File: src/rtl/sense_disable_gen_pkg.sv
// rtl/sense_disable_gen_pkg.sv - shared drivetrain types and constants for the sensor-disable producer
package sense_disable_gen_pkg;

    typedef enum logic [1:0] {
        ST_IDLE = 2'd0,
        ST_QUAL = 2'd1,
        ST_HOLD = 2'd2
    } chan_state_t;

    localparam int LEFT         = 1;
    localparam int RIGHT        = 0;
    localparam int TRIP_COUNT_W = 8;
    localparam int WIN_TMR_W    = 27;
    localparam int WIN_CNT_W    = 4;
    localparam int DEB_CNT_W    = 16;

    function automatic logic [TRIP_COUNT_W-1:0] sat_inc(input logic [TRIP_COUNT_W-1:0] v);
        return (v == {TRIP_COUNT_W{1'b1}}) ? v : v + TRIP_COUNT_W'(1);
    endfunction

endpackage

File: src/rtl/sense_disable_gen_qualify.sv
// rtl/sense_disable_gen_qualify.sv - one trip channel: synchronizer, debounce, hold-off FSM
module sns_qualify
    import sense_disable_gen_pkg::*;
#(
    parameter int DEBOUNCE_CYCLES = 1000,
    parameter int HOLD_MIN_CYCLES = 2
) (
    input  logic clk,
    input  logic rst_n,
    input  logic raw,
    input  logic pause,
    output logic fire
);

    localparam int                    HOLD_W    = $clog2(HOLD_MIN_CYCLES + 1);
    localparam logic [DEB_CNT_W-1:0]  DEB_LAST  = DEB_CNT_W'(DEBOUNCE_CYCLES - 1);
    localparam logic [HOLD_W-1:0]     HOLD_LAST = HOLD_W'(HOLD_MIN_CYCLES - 1);

    logic                 sync_meta;
    logic                 sync;
    chan_state_t          state;
    chan_state_t          state_nxt;
    logic [DEB_CNT_W-1:0] deb_cnt;
    logic [DEB_CNT_W-1:0] deb_cnt_nxt;
    logic [HOLD_W-1:0]    hold_cnt;
    logic [HOLD_W-1:0]    hold_cnt_nxt;

    always_ff @(posedge clk or negedge rst_n) begin
        if (!rst_n) begin
            sync_meta <= 1'b0;
            sync      <= 1'b0;
            state     <= ST_IDLE;
            deb_cnt   <= '0;
            hold_cnt  <= '0;
        end else begin
            sync_meta <= raw;
            sync      <= sync_meta;
            state     <= state_nxt;
            deb_cnt   <= deb_cnt_nxt;
            hold_cnt  <= hold_cnt_nxt;
        end
    end

    // fire is the next-cycle pulse; the top registers it so the output stays a flop
    always_comb begin
        state_nxt    = state;
        deb_cnt_nxt  = deb_cnt;
        hold_cnt_nxt = hold_cnt;
        fire         = 1'b0;
        case (state)
            ST_IDLE: begin
                deb_cnt_nxt = '0;
                if (sync) begin
                    state_nxt = ST_QUAL;
                end
            end
            ST_QUAL: begin
                if (!sync) begin
                    state_nxt   = ST_IDLE;
                    deb_cnt_nxt = '0;
                end else if (deb_cnt == DEB_LAST) begin
                    fire         = 1'b1;
                    state_nxt    = ST_HOLD;
                    deb_cnt_nxt  = '0;
                    hold_cnt_nxt = '0;
                end else begin
                    deb_cnt_nxt = deb_cnt + DEB_CNT_W'(1);
                end
            end
            ST_HOLD: begin
                // pause and the line are ignored until the minimum hold has elapsed
                if (hold_cnt != HOLD_LAST) begin
                    hold_cnt_nxt = hold_cnt + HOLD_W'(1);
                end else if (!pause && !sync) begin
                    state_nxt = ST_IDLE;
                end
            end
            default: begin
                state_nxt = ST_IDLE;
            end
        endcase
    end

endmodule

File: src/rtl/sense_disable_gen.sv
// rtl/sense_disable_gen.sv - two-channel trip pulse generator with trip-rate fault latch
module sense_disable_gen
    import sense_disable_gen_pkg::*;
#(
    parameter int DEBOUNCE_CYCLES = 1000,
    parameter int HOLD_MIN_CYCLES = 2,
    parameter int TRIP_LIMIT      = 3,
    parameter int WINDOW_CYCLES   = 50_000_000
) (
    input  logic                    clk,
    input  logic                    rst_n,
    input  logic [1:0]              sns_raw,
    input  logic                    pause,
    input  logic                    fault_clr,
    output logic [1:0]              sns_disable,
    output logic                    fault,
    output logic [TRIP_COUNT_W-1:0] trip_count
);

    localparam logic [WIN_TMR_W-1:0] WIN_LAST  = WIN_TMR_W'(WINDOW_CYCLES - 1);
    localparam logic [WIN_CNT_W-1:0] WIN_LIMIT = WIN_CNT_W'(TRIP_LIMIT);

    logic [1:0]           fire;
    logic [1:0]           pulse_q;
    logic                 event_hit;
    logic                 expired;
    logic                 fault_nxt;
    logic [WIN_CNT_W-1:0] win_cnt;
    logic [WIN_CNT_W-1:0] win_cnt_nxt;
    logic [WIN_CNT_W-1:0] win_base;
    logic [WIN_TMR_W-1:0] win_tmr;
    logic [WIN_TMR_W-1:0] win_tmr_nxt;

    sns_qualify #(
        .DEBOUNCE_CYCLES (DEBOUNCE_CYCLES),
        .HOLD_MIN_CYCLES (HOLD_MIN_CYCLES)
    ) u_left (
        .clk   (clk),
        .rst_n (rst_n),
        .raw   (sns_raw[LEFT]),
        .pause (pause),
        .fire  (fire[LEFT])
    );

    sns_qualify #(
        .DEBOUNCE_CYCLES (DEBOUNCE_CYCLES),
        .HOLD_MIN_CYCLES (HOLD_MIN_CYCLES)
    ) u_right (
        .clk   (clk),
        .rst_n (rst_n),
        .raw   (sns_raw[RIGHT]),
        .pause (pause),
        .fire  (fire[RIGHT])
    );

    // an event is the cycle the pulse is visible; both channels at once are one event
    assign event_hit = |pulse_q;
    assign expired   = (win_cnt != '0) && (win_tmr == WIN_LAST);
    assign win_base  = expired ? '0 : win_cnt;

    always_comb begin
        fault_nxt   = fault;
        win_cnt_nxt = win_cnt;
        win_tmr_nxt = win_tmr;
        if (fault) begin
            if (fault_clr) begin
                fault_nxt   = 1'b0;
                win_tmr_nxt = '0;
                win_cnt_nxt = event_hit ? WIN_CNT_W'(1) : '0;
            end
        end else begin
            if (expired) begin
                win_cnt_nxt = '0;
                win_tmr_nxt = '0;
            end else if (win_cnt != '0) begin
                win_tmr_nxt = win_tmr + WIN_TMR_W'(1);
            end
            if (event_hit) begin
                win_cnt_nxt = win_base + WIN_CNT_W'(1);
                if (win_base == '0) begin
                    win_tmr_nxt = '0;
                end
                if (win_cnt_nxt == WIN_LIMIT) begin
                    fault_nxt = 1'b1;
                end
            end
        end
    end

    always_ff @(posedge clk or negedge rst_n) begin
        if (!rst_n) begin
            pulse_q     <= 2'b00;
            sns_disable <= 2'b00;
            fault       <= 1'b0;
            win_cnt     <= '0;
            win_tmr     <= '0;
            trip_count  <= '0;
        end else begin
            pulse_q     <= fire;
            sns_disable <= fault_nxt ? 2'b11 : fire;
            fault       <= fault_nxt;
            win_cnt     <= win_cnt_nxt;
            win_tmr     <= win_tmr_nxt;
            if (event_hit) begin
                trip_count <= sat_inc(trip_count);
            end
        end
    end

endmodule

File: config.mk
export PLATFORM = ihp-sg13g2
export DESIGN_NAME = sense_disable_gen
export DESIGN_NICKNAME = d
export VERILOG_FILES = /design/src/rtl/sense_disable_gen_pkg.sv /design/src/rtl/sense_disable_gen_qualify.sv /design/src/rtl/sense_disable_gen.sv
export SDC_FILE = /design/constraint.sdc
export NUM_CORES = 1
export LEC_CHECK = 0
export BUFFER_PORTS_ARGS = -buffer_cell sg13g2_buf_4
export CORE_ASPECT_RATIO = 0.7
export CORE_UTILIZATION = 65
export DETAILED_ROUTE_END_ITERATION = 12
export PLACE_DENSITY = 0.83
export SLEW_MARGIN = 20
export SYNTH_ARGS = -nofsm -noshare
export SYNTH_HDL_FRONTEND = slang
export SYNTH_SLANG_ARGS = --single-unit
File: constraint.sdc
create_clock -name clk -period 2.7 [get_ports clk]
set_input_delay 0.405 -clock clk [delete_from_list [all_inputs] [get_ports clk]]
set_output_delay 0.405 -clock clk [all_outputs]
set_load 0.1 [all_outputs]
# Word-level counts from Yosys, hierarchy flattened
# Cells that the tools add are included.
word_totals:
  ff_bits: 88
  output_inout_bits: 11
  wordCells: 118
classes:
  add_sub_neg: 7
  eq_ne: 26
  mux: 48
  bitwise_logic: 1
  reduce_logical: 20
op_table:
  columns: ["op", "count"]
  rows:
  - ["$mux W27", 6]
  - ["$mux W16", 4]
  - ["$pmux W16 S2", 2]
  - ["$mux W2", 17]
  - ["$add A16 B1 Y16 const B", 2]
  - ["$eq A16 B10 Y1 const B", 2]
  - ["$add A27 B1 Y27 const B", 1]
  - ["$eq A27 B26 Y1 const B", 1]
  - ["$ne A2 B1 Y1 const B", 12]
  - ["$mux W4", 4]
  - ["$reduce_and A4 Y1", 4]
  - ["$pmux W2 S3", 2]
  - ["$mux W1", 11]
  - ["$add A8 B1 Y8 const B", 1]
  - ["$eq A8 B8 Y1 const B", 1]
  - ["$pmux W2 S2", 2]
  - ["$reduce_bool A2 Y1", 4]
  - ["$ne A2 B2 Y1 const B", 3]
  - ["$ne A3 B3 Y1 const B", 2]
  - ["$add A2 B1 Y2 const B", 2]
  - ["$add A4 B1 Y4 const B", 1]
  - ["$eq A2 B1 Y1 const B", 2]
  - ["$eq A2 B2 Y1 const B", 2]
  - ["$eq A4 B2 Y1 const B", 1]
  - ["8 further kinds", 13]

# Logic depth before layout (Yosys ltp)
# Gate-level depths: netlist (run 1).
depth:
  depth_word: 9
  ltp_mapped: 9

# Cells and area by module
# Synthesis (run 1) repeated with hierarchy kept, for this count alone.
unflattened:
  cells_unflattened: 545
  hier_area_um2: 8801.1
by_module_without_submodules:
  columns: ["module", "instances", "cells_each", "area_each_um2"]
  rows:
  - ["sns_qualify", 2, 143, 2295.0]
  - ["sense_disable_gen", 1, 259, 4211.0]

# Worst setup path before layout (run 1)
# No wires, ideal clock.
synth_path:
  path_type: "reg2reg"
  from: "reg fault"
  to: "reg win_tmr[1]"
  setup_ns: 0.116
  arrival_ns: 1.227
  slack_ns: 1.356
  stages_incl_launch_ff: 7
  cell_sequence: "dfrbpq_1 > inv_1 > nor2_1 > buf_1 > buf_1 > a22oi_1 > inv_1"
synth_via:
  elab_chain_cells: 1
  elab_cells_between_ends: 2
synth_lines:
  columns: ["item", "line_no", "text"]
  rows:
  - ["start, declared", "sense_disable_gen.sv:16", "output logic fault,"]
  - ["start signal, assigned", "sense_disable_gen.sv:101", "fault <= fault_nxt;"]
  - ["$ne A2 B2 Y1 (no line) / $mux W27 (equally long branches)", null, null]
  - ["end signal, assigned", "sense_disable_gen.sv:103", "win_tmr <= win_tmr_nxt;"]
  - ["end, declared", "sense_disable_gen.sv:31", "logic [WIN_TMR_W-1:0] win_tmr;"]
# Several ways; a longest one is shown, not always the timed one.
# A chain may end at the register's enable or synchronous reset.

# Worst setup path after layout (run 1)
layout_path:
  from: "reg win_tmr[20]"
  to: "reg win_cnt[0]"
layout_via:
  elab_chain_cells: 6
layout_lines:
  columns: ["item", "line_no", "text"]
  rows:
  - ["$eq A27 B26 Y1 *", "sense_disable_gen.sv:58", "assign expired = (win_cnt != '0) && (win_tmr == WIN_LAST);"]
  - ["$logic_and A1 B1 Y1 *", "sense_disable_gen.sv:58", null]
  - ["$mux W4 *", null, null]
  - ["$add A4 B1 Y4", "sense_disable_gen.sv:79", "win_cnt_nxt = win_base + WIN_CNT_W'(1);"]
  - ["$mux W4 *", "sense_disable_gen.sv:78", "if (event_hit) begin"]
  - ["$mux W4 *", "sense_disable_gen.sv:65", "if (fault) begin"]
  - ["end signal, assigned", "sense_disable_gen.sv:102", "win_cnt <= win_cnt_nxt;"]
  - ["end, declared", "sense_disable_gen.sv:28", "logic [WIN_CNT_W-1:0] win_cnt;"]
# Mark *: on every way between the ends. The rest lies on a longest branch, timed or not.

==> results of run 1 <==
## path summary, 6_finish.rpt
path	to	cells past startpoint	slack (ps)	start
setup / recovery	win_cnt[0]$_DFFE_PN0P_	7	870	win_tmr[20]$_DFFE_PN0P_
hold / removal	u_left.sync_meta$_DFF_PN0_	1	160	sns_raw[1]
setup reg to reg	win_cnt[0]$_DFFE_PN0P_	7	870	win_tmr[20]$_DFFE_PN0P_
hold reg to reg	u_right.sync$_DFF_PN0_	0	190	u_right.sync_meta$_DFF_PN0_
max in group asynchronous	u_right.sync$_DFF_PN0_	4	1650	rst_n
min in group asynchronous	pulse_q[1]$_DFF_PN0_	1	290	rst_n
## Yosys cell counts, drive strengths merged (4+ instances only)
master,instances,area (µm²)
o21ai,53,481
nand2,67,486
a21o,13,165
a21oi,24,234
buf,38,386
nand3b,8,102
and2,16,145
nand3,45,408
nor2b,7,63.5
and4,6,87.1
nand4,39,425
and3,10,127
nand2b,6,54.4
nor2,22,160
inv,23,125
a22oi,6,65.1
xnor2,5,72.6
nor4,15,218
dfrbpq,88,4310
or3,7,88.9
mux2,4,72.6
xor2,11,160
nor3,18,178
or4,6,87.1
## registers in the layout, summed over array words and instances, names as in the netlist
register,flops
fault,1
pulse_q,2
sns_disable,2
trip_count,8
u_left.deb_cnt,16
u_left.hold_cnt,2
u_left.state,2
u_left.sync,1
u_left.sync_meta,1
u_right.deb_cnt,16
u_right.hold_cnt,2
u_right.state,2
u_right.sync,1
u_right.sync_meta,1
win_cnt,4
win_tmr,27
## worst max-delay path: stages, from the launching register on
cell      delay (ps)
dfrbpq_1         240
nand4_1          360
nor4_2           220
nand4_1          340
buf_1            190
buf_1            160
and4_1           130
a21oi_1           60
## cell type report
class / count / area [µm²]
Multi-Input combinational cell: 393 / 3940
Clock inverter: 8 / 43.5
Clock buffer: 17 / 392
Sequential cell: 88 / 4310
Timing Repair Buffer: 55 / 515
Fill cell: 582 / 3740
Inverter: 23 / 125
## metrics by stage
step | power, W | cell area, µm² | util [%] | setup WS (ps) | hold slack [ps]
after floorplan | 0.00211 | 8760 | - | 1360 | 184
after global placement | 0.00215 | 8890 | 68.1 | 1060 | 184
after detailed placement | 0.00216 | 8890 | 68.1 | 903 | 186
after CTS | 0.00295 | 9330 | 71.4 | 902 | 139
after global routing | 0.00303 | 9330 | 71.4 | 709 | 122
final | 0.00294 | 9330 | 71.4 | 875 | 159
## logic make-up (layout without fill, tap and decap cells)
group / count (synthesis) / in the layout
muxes: 4 / 4
buffers and inverters: 61 / 103
and+or+nand+nor: 275 / 275
AOI/OAI and AO/OA: 98 / 98
DFF: 88 / 88
xor gates and xnor gates: 16 / 16
## power by group through the flow
stage / combinational, W / sequential [W] / clock (W)
6_report: 0.000187 / 0.00196 / 0.000789
5_1_grt: 0.000208 / 0.00197 / 0.000850
4_1_cts: 0.000185 / 0.00196 / 0.000804
3_5_place_dp: 0.000184 / 0.00198 / 0
3_3_place_gp: 0.000177 / 0.00197 / 0
2_1_floorplan: 0.000162 / 0.00194 / 0
## routing by layer
layer   vias to the layer above  global-route usage, %  share of wire [%]  wire length, µm
Metal1                     2076                      -                  -                -
Metal2                     1932                   20.6                 48             6880
Metal3                      143                   14.1                 47             6710
Metal4                       13                  0.120                3.9              551
Metal5                        -                      0               0.32               45
==> impl_results.md, run 1 <==
- GP Congestion: 0.478
- Req. time, crit path: 2910 ps
- Total number of yosys warnings: 1
- Via count: 4164
- Tightest Hold Check Type: in2reg
- Internal power: 0.00242 W
- Drt pass-1 iters: 5
- Worst slew margin: 79.8%
- Core area: 13100 µm²
- Fin cells: 584
- Hold Vio Cnt, Final: 0
- Syn Area/Cell: 16.2 µm²
- Global route total overflow: 0
- Post-CTS setup buffer count: 0
- Predominant post-synthesis flop cell: dfrbpq_1
- Clk buf depth: 2
- CTS-repair resized insts: 0
- Static leakage: 288 nW
- Total of max-cap violations: 0
- Number of placement rows: 25
- Fmax: 548 MHz
- Register area share after synthesis: 49.2%
- IO Port Bufs: 16
- CTS tree: done
- Simple-Gate Fraction of Synth Area: 30.4%
- Synth cell types: 33
- Max VDD drop: 0.00450 V
- Final WL: 14.2 mm
- Most common cell after layout, fill and taps aside: dfrbpq_1
- Setup TNS: 0 ps
- Compound-Gate Fraction of Synth Area: 11.1%
- Slew @ Worst Pin: 506 ps
- # Taps: 0
- Clock root buffer: buf_4
- Height of the die: 132 µm
- Inst Count DP: 559
- Worst setup SP type: flop
- Drt first-iter violations: 339
- Detailed Place HPWL: 10.4 mm
- Total CTS buffers: 17
- Critical path class: reg2reg
- Synth Register Bits: 88
- Clk sink count: 88
- Clock network power share: 26.8%
- Via density: 7.13
- Clock Latency Late Sink: 340 ps
- Max FO, Critical Path: 8
- First-pass GRT wire length: 23.6 mm
- Ports: 17
- Switching Share: 17.5%
- Die width: 174 µm
- Largest family of logic cells by synthesized area: simple AND/OR/NAND/NOR gates
- P_sw: 0.000515 W
- Xor/xnor cell area share of the yosys netlist: 2.65%
- Clock skew: 5.67 ps
- # setup viols final: 0
- Most frequent cells in the layout: dfrbpq_1, nand2_1, o21ai_1
- Clock transition at path regs: 40 ps
- Final Cycle Share: 67.6%
- Mux contribution to synthesized area: 0.828%
- Failing checks: fanout limit
- Initial antenna violation count: 0
- Share of cells above drive strength 1: 7.71%
- Syn nets: 548
- Initial Utilization: 67.1%
- DRT antenna net count: 0
- Ant. Diodes: 0
- Worst EP arrival: 2040 ps
- Status: finished with violations
- RSZ-0062 raised after global routing: no
- # DRC: 0
- Max-fanout violation count: 1
- Nets: 584
- Crit end category: flop
- Syn Inst Count: 542
- Vias in the first global route: 4005
- Area grow syn2layout: 6.44%
- Cell area power density: 315 nW/µm²
- DR WL/cell: 24.3 µm
- Final min period: 1830 ps
- Final Max Slew Viols: 0
- Tot GR Track Use: 8.52%
- Combinational Power Share: 6.4%
- Die area: 23000 µm²
- Total number of H-tree levels: 4
- Seq pwr share: 66.8%
- Synth Cell Area: 8760 µm²
- Largest net degree at the start of global routing: 17
- Hold_buf cts: 0
No activity file was read; power rests on OpenSTA's default activity.
==> inputs of run 2 (changes only) <==
- ABC_AREA: default -> 1
- CORE_UTILIZATION: 65 -> 55
- PLACE_DENSITY: 0.83 -> 0.75
- clock period: 2.7 -> 1.6 ns (I/O delays scaled with it)
==> impl_results.md, run 2 <==
- Biggest registers after layout: win_tmr: 27 flops, u_left.deb_cnt: 16 flops, u_right.deb_cnt: 16 flops
- Predominant post-synthesis flop cell: dfrbpq_1
- Clock transition at path regs: 30 ps
- Metal2 WL: 6.37 mm
- Global route total overflow: 0
- Fmax: 629 MHz
- Initial Utilization: 56.4%
- Total CTS buffers: 17
- Clock Latency Late Sink: 290 ps
- Clk sink count: 88
- Total of max-cap violations: 0
- Die width: 178 µm
- Largest area contributor in the netlist: dfrbpq_1
- Final Max Slew Viols: 0
- WHS: 36.3 ps
- Synth Register Bits: 88
- Worst slew margin: 88.6%
- Failing checks: fanout limit
- Synth top area share: 54.5%
- Die area: 24100 µm²
- Drt first-iter violations: 247
- Synth cell types: 27
- Tot GR Track Use: 7.38%
- Register area share after synthesis: 54.5%
- Slew @ Worst Pin: 286 ps
- Worst setup SP type: flop
- IO Port Bufs: 16
- Core area: 14000 µm²
- Height of the die: 135 µm
- Bufs and invs on worst path: 1
- Initial antenna violation count: 0
- Ports: 17
- Worst path max stage delay: 200 ps
- Top cells by count, synth: inv_1, dfrbpq_1, nor2_1
- # Taps: 0
- Most common cell after layout, fill and taps aside: inv_1
- Max FO, Critical Path: 5
- Top cells by area, synth: dfrbpq_1, inv_1, nor2_1
- Status: finished with violations
- Clock root buffer: buf_8
- WL Metal3: 6.06 mm
- Ant. Diodes: 0
- Max reg flops: 27
- CTS tree: done
- Max VDD drop: 0.0115 V
- Via count: 3795
- Area grow syn2layout: 19.9%
- Drt pass-1 iters: 4
- Worst EP arrival: 1760 ps
- Synth Cell Area: 7910 µm²
- Nets: 628
- Most frequent cells in the layout: inv_1, dfrbpq_1, buf_1
- Detailed Place HPWL: 9.39 mm
- Final min period: 1590 ps
- Critical path class: reg2reg
- Clock skew: 5.22 ps
- Hold_buf cts: 0
- Vias in the first global route: 3788
- Final Cycle Share: 99.3%
- Number of placement rows: 26
- Largest net degree at the start of global routing: 17
- Syn Inst Count: 533
- Total number of yosys warnings: 1
- Syn nets: 539
- RSZ-0062 raised after global routing: yes
- DR WL/cell: 20.5 µm
- Max-fanout violation count: 1
- Total number of H-tree levels: 4
- # setup viols final: 0
- Syn Area/Cell: 14.8 µm²
- Req. time, crit path: 1780 ps
- Cell area power density: 682 nW/µm²
- # DRC: 0
- First-pass GRT wire length: 21.0 mm
- Top delay family on crit path: simple AND/OR/NAND/NOR gates
- Top-count cell post-synth: inv_1
- Metal4 wire length: 418 µm
- Final WL: 12.9 mm
- Clk buf depth: 2
- Slowest CP cell: dfrbpq_2
- Via density: 6.04
- Largest reg by FF count: win_tmr
- Hold Vio Cnt, Final: 0
- Static leakage: 345 nW
- Worst-path cell chain: nand2_2 > inv_2 > nand4_1 > nor3_2 > nand4_1 > nor3_2 > nand4_1 > nor3_2 > nand2_1 > nand2_1 > nand3_1 > nand2_1
- Worst Setup Slack, final: 11.4 ps
- Tightest Hold Check Type: in2reg
- Share of cells above drive strength 1: 13.7%
- GP Congestion: 0.452
- Crit end category: flop
- DRT antenna net count: 0
- DP Worst Slack: -94.7 ps
## run 2: per-layer routing
metal | vias to the layer above | part of all wire, % | global-route usage, %
Metal3 | 97 | 47 | 13.0
Metal4 | 2 | 3.3 | 0.0383
Metal5 | - | 0.12 | 0
Metal1 | 1991 | - | -
Metal2 | 1705 | 50 | 16.9
## run 2: logic make-up after synthesis
| family | count (synthesis) | synth area share, % |
|---|---|---|
| buf+inv | 108 | 7.80 |
| flops | 88 | 54.5 |
| simple gates | 226 | 23.9 |
| compound gates | 101 | 11.9 |
| xor+xnor | 10 | 1.84 |
## run 2: final cells by class
| class | instances | area [µm²] |
|---|---|---|
| inverter | 97 | 544 |
| fill | 658 | 4540 |
| multi-input combinational | 337 | 3110 |
| sequential | 88 | 4320 |
| clock buffer | 17 | 749 |
| clock inverter | 8 | 43.5 |
| timing repair buffer | 81 | 708 |
## run 2: repair_timing
action                     CTS  global route
resized for setup            4            39
setup endpoints to repair    2            27
setup buffers                1            14
pin swaps                    0            12
## run 2: worst paths after layout
check	cells after the start	start	end	slack, ps
worst max-delay path	12	win_tmr[1]$_DFFE_PN0P_	win_tmr[25]$_DFFE_PN0P_	10
worst min-delay path	1	sns_raw[1]	u_left.sync_meta$_DFF_PN0_	40
worst max register to register	12	win_tmr[1]$_DFFE_PN0P_	win_tmr[25]$_DFFE_PN0P_	10
worst min register to register	0	u_right.sync_meta$_DFF_PN0_	u_right.sync$_DFF_PN0_	190
max in group asynchronous	3	rst_n	win_tmr[23]$_DFFE_PN0P_	950
min in group asynchronous	1	rst_n	u_left.deb_cnt[10]$_DFFE_PN0P_	150
## run 2: power breakdown
group / switching [W] / internal, W / total (W)
combinational: 0.000523 / 0.000259 / 0.000782
sequential: 0.000135 / 0.00337 / 0.00350
clock: 0.000667 / 0.00151 / 0.00218
## run 2: through the flow
step,utilization (%),total power (W),TNS [ps],std cells,instance area [µm²]
6_report,67.6,0.00646,0,628,9470
5_1_grt,67.6,0.00671,-812,628,9470
4_1_cts,65.9,0.00645,0,614,9240
3_5_place_dp,60.1,0.00426,-161,588,8420
3_3_place_gp,60.1,0.00422,0,588,8420
2_1_floorplan,-,0.00403,-109,533,7910
==> inputs of run 3 (changes only) <==
- CORE_ASPECT_RATIO: 0.7 -> default
==> impl_results.md, run 3 (synthesized netlist as in run 2, its figures left out) <==
- Internal power: 0.00439 W
- DRT antenna net count: 0
- Crit Reg-Reg Startpoint: win_tmr[1]$_DFFE_PN0P_
- Ports: 17
- Height of the die: 155 µm
- Global route total overflow: 0
- Clk buf depth: 2
- Switching Share: 21.8%
- Via count: 3855
- CTS tree: done
- Fin cells: 640
- Max FO, Critical Path: 4
- Clock transition at path regs: 40 ps
- Critical path class: reg2reg
- Total CTS buffers: 17
- Drt pass-1 iters: 5
- Clock Latency Late Sink: 340 ps
- Tightest Hold Check Type: in2async
- First-pass GRT wire length: 21.1 mm
- Slew @ Worst Pin: 280 ps
- P_sw: 0.00122 W
- # Taps: 0
- Most common cell after layout, fill and taps aside: inv_1
- Final Cycle Share: 102%
- Inst Count DP: 584
- Fmax: 611 MHz
- Metal2 WL: 7.23 mm
- Cell area power density: 605 nW/µm²
- Vias in the first global route: 3699
- Finished layout cell area: 9290 µm²
- RSZ-0062 raised after global routing: yes
- Most frequent cells in the layout: inv_1, dfrbpq_1, buf_1
- Clk sink count: 88
- IO Port Bufs: 16
- Hold Vio Cnt, Final: 0
- Worst setup SP type: flop
- Crit end category: flop
- Die area: 24000 µm²
- Clock network power share: 23.4%
- Biggest registers after layout: win_tmr: 27 flops, u_left.deb_cnt: 16 flops, u_right.deb_cnt: 16 flops
- Initial Utilization: 56.4%
- Max-fanout violation count: 1
- DR WL/cell: 20.4 µm
- Nets: 640
- # setup viols final: 9
- Ant. Diodes: 0
- Core area: 14000 µm²
- Share of cells above drive strength 1: 16.4%
- Largest reg by FF count: win_tmr
- Metal4 wire length: 542 µm
- Total number of H-tree levels: 4
- Worst Setup Slack, final: -35.4 ps
- WL Metal3: 5.27 mm
- Combinational Power Share: 14.4%
- FF-to-FF path depth: 12
- Setup TNS: -201 ps
- Largest net degree at the start of global routing: 17
- Req. time, crit path: 1820 ps
- Via density: 6.02
- Clock root buffer: buf_4
- Detailed Place HPWL: 9.16 mm
- Tot GR Track Use: 7.44%
- Reg2Reg Setup Slack: -40 ps
- Die width: 155 µm
- Final WL: 13.0 mm
- Area of placed instances: 8400 µm²
- Drt first-iter violations: 223
- Failing checks: fanout limit, setup timing
- Worst EP arrival: 1850 ps
- Worst slew margin: 88.8%
- DP Worst Slack: -36.0 ps
- Max reg flops: 27
- Clock skew: 5.15 ps
- FF-to-FF End: win_tmr[20]$_DFFE_PN0P_
- Initial antenna violation count: 0
- Final min period: 1640 ps
- Area grow syn2layout: 17.5%
- Max VDD drop: 0.00837 V
- Number of placement rows: 31
- Final Max Slew Viols: 0
- GP Congestion: 0.484
- Status: finished with violations
- Static leakage: 347 nW
- Total of max-cap violations: 0
- Seq pwr share: 62.2%
- # DRC: 0
- WHS: 123 ps
==> run 3: cell count changes in the layout (fill, tap and decap cells not counted), sizes merged <==
| cell | before | now |
|---|---|---|
| dlygate4sd3 | 0 | 2 |
| buf | 98 | 108 |
==> run 3: cell type report <==
type	instances	area, µm²
clock inverter	8	43.5
timing repair buffer	93	846
inverter	97	552
multi-input combinational	337	3140
sequential	88	4320
fill	684	4720
clock buffer	17	392
==> run 3: power groups by stage <==
stage                     registers [W]  logic [W]  clock network, W
after floorplan                 0.00349   0.000539                 0
after global placement          0.00350   0.000713                 0
final                           0.00349   0.000807           0.00132
after detailed placement        0.00351   0.000753                 0
after global routing            0.00352   0.000925           0.00143
after CTS                       0.00349   0.000775           0.00134
==> run 3: stage by stage <==
step           power (W)  util, %
2_1_floorplan    0.00403        -
3_3_place_gp     0.00422     59.9
3_5_place_dp     0.00427     59.9
4_1_cts          0.00560     64.0
5_1_grt          0.00587     66.3
6_report         0.00562     66.3
==> run 3: how the worst max path moves through the flow <==
stage | startpoint | to | slack [ps] | cells after the start
after floorplan | win_tmr[1]$_DFFE_PN0P_ | win_tmr[26]$_DFFE_PN0P_ | -50 | 12
after global placement | u_left.deb_cnt[0]$_DFFE_PN0P_ | u_left.deb_cnt[15]$_DFFE_PN0P_ | -0.3 | 19
after detailed placement | u_left.deb_cnt[0]$_DFFE_PN0P_ | u_left.deb_cnt[15]$_DFFE_PN0P_ | -40 | 19
after CTS | win_tmr[1]$_DFFE_PN0P_ | win_tmr[17]$_DFFE_PN0P_ | -2 | 12
after global routing | win_tmr[1]$_DFFE_PN0P_ | win_tmr[26]$_DFFE_PN0P_ | -200 | 11
final | win_tmr[1]$_DFFE_PN0P_ | win_tmr[20]$_DFFE_PN0P_ | -40 | 12
==> run 3: per-layer routing <==
layer / global-route usage [%] / part of all wire [%]
Metal4: 0.381 / 4.2
Metal2: 19.1 / 55
Metal5: 0 / 0
Metal3: 11.3 / 40
==> run 3: timing repair <==
item	CTS	global route
endpoints found under the setup margin	3	26
hold buffers	2	0
resized for setup	5	54
setup buffers	11	18
cloned	0	0
hold endpoints to repair	2	0
pin swaps	2	12
==> run 3: worst max-delay path: stages (launching register included) <==
cell and delay [ps]:
dfrbpq_2 210, nand2_2 70, inv_2 40, nand4_1 160
nor3_2 130, nand4_1 190, nor3_2 120, nand4_1 160
buf_2 150, inv_2 40, nand4_1 130, o21ai_1 80
nor2_1 60
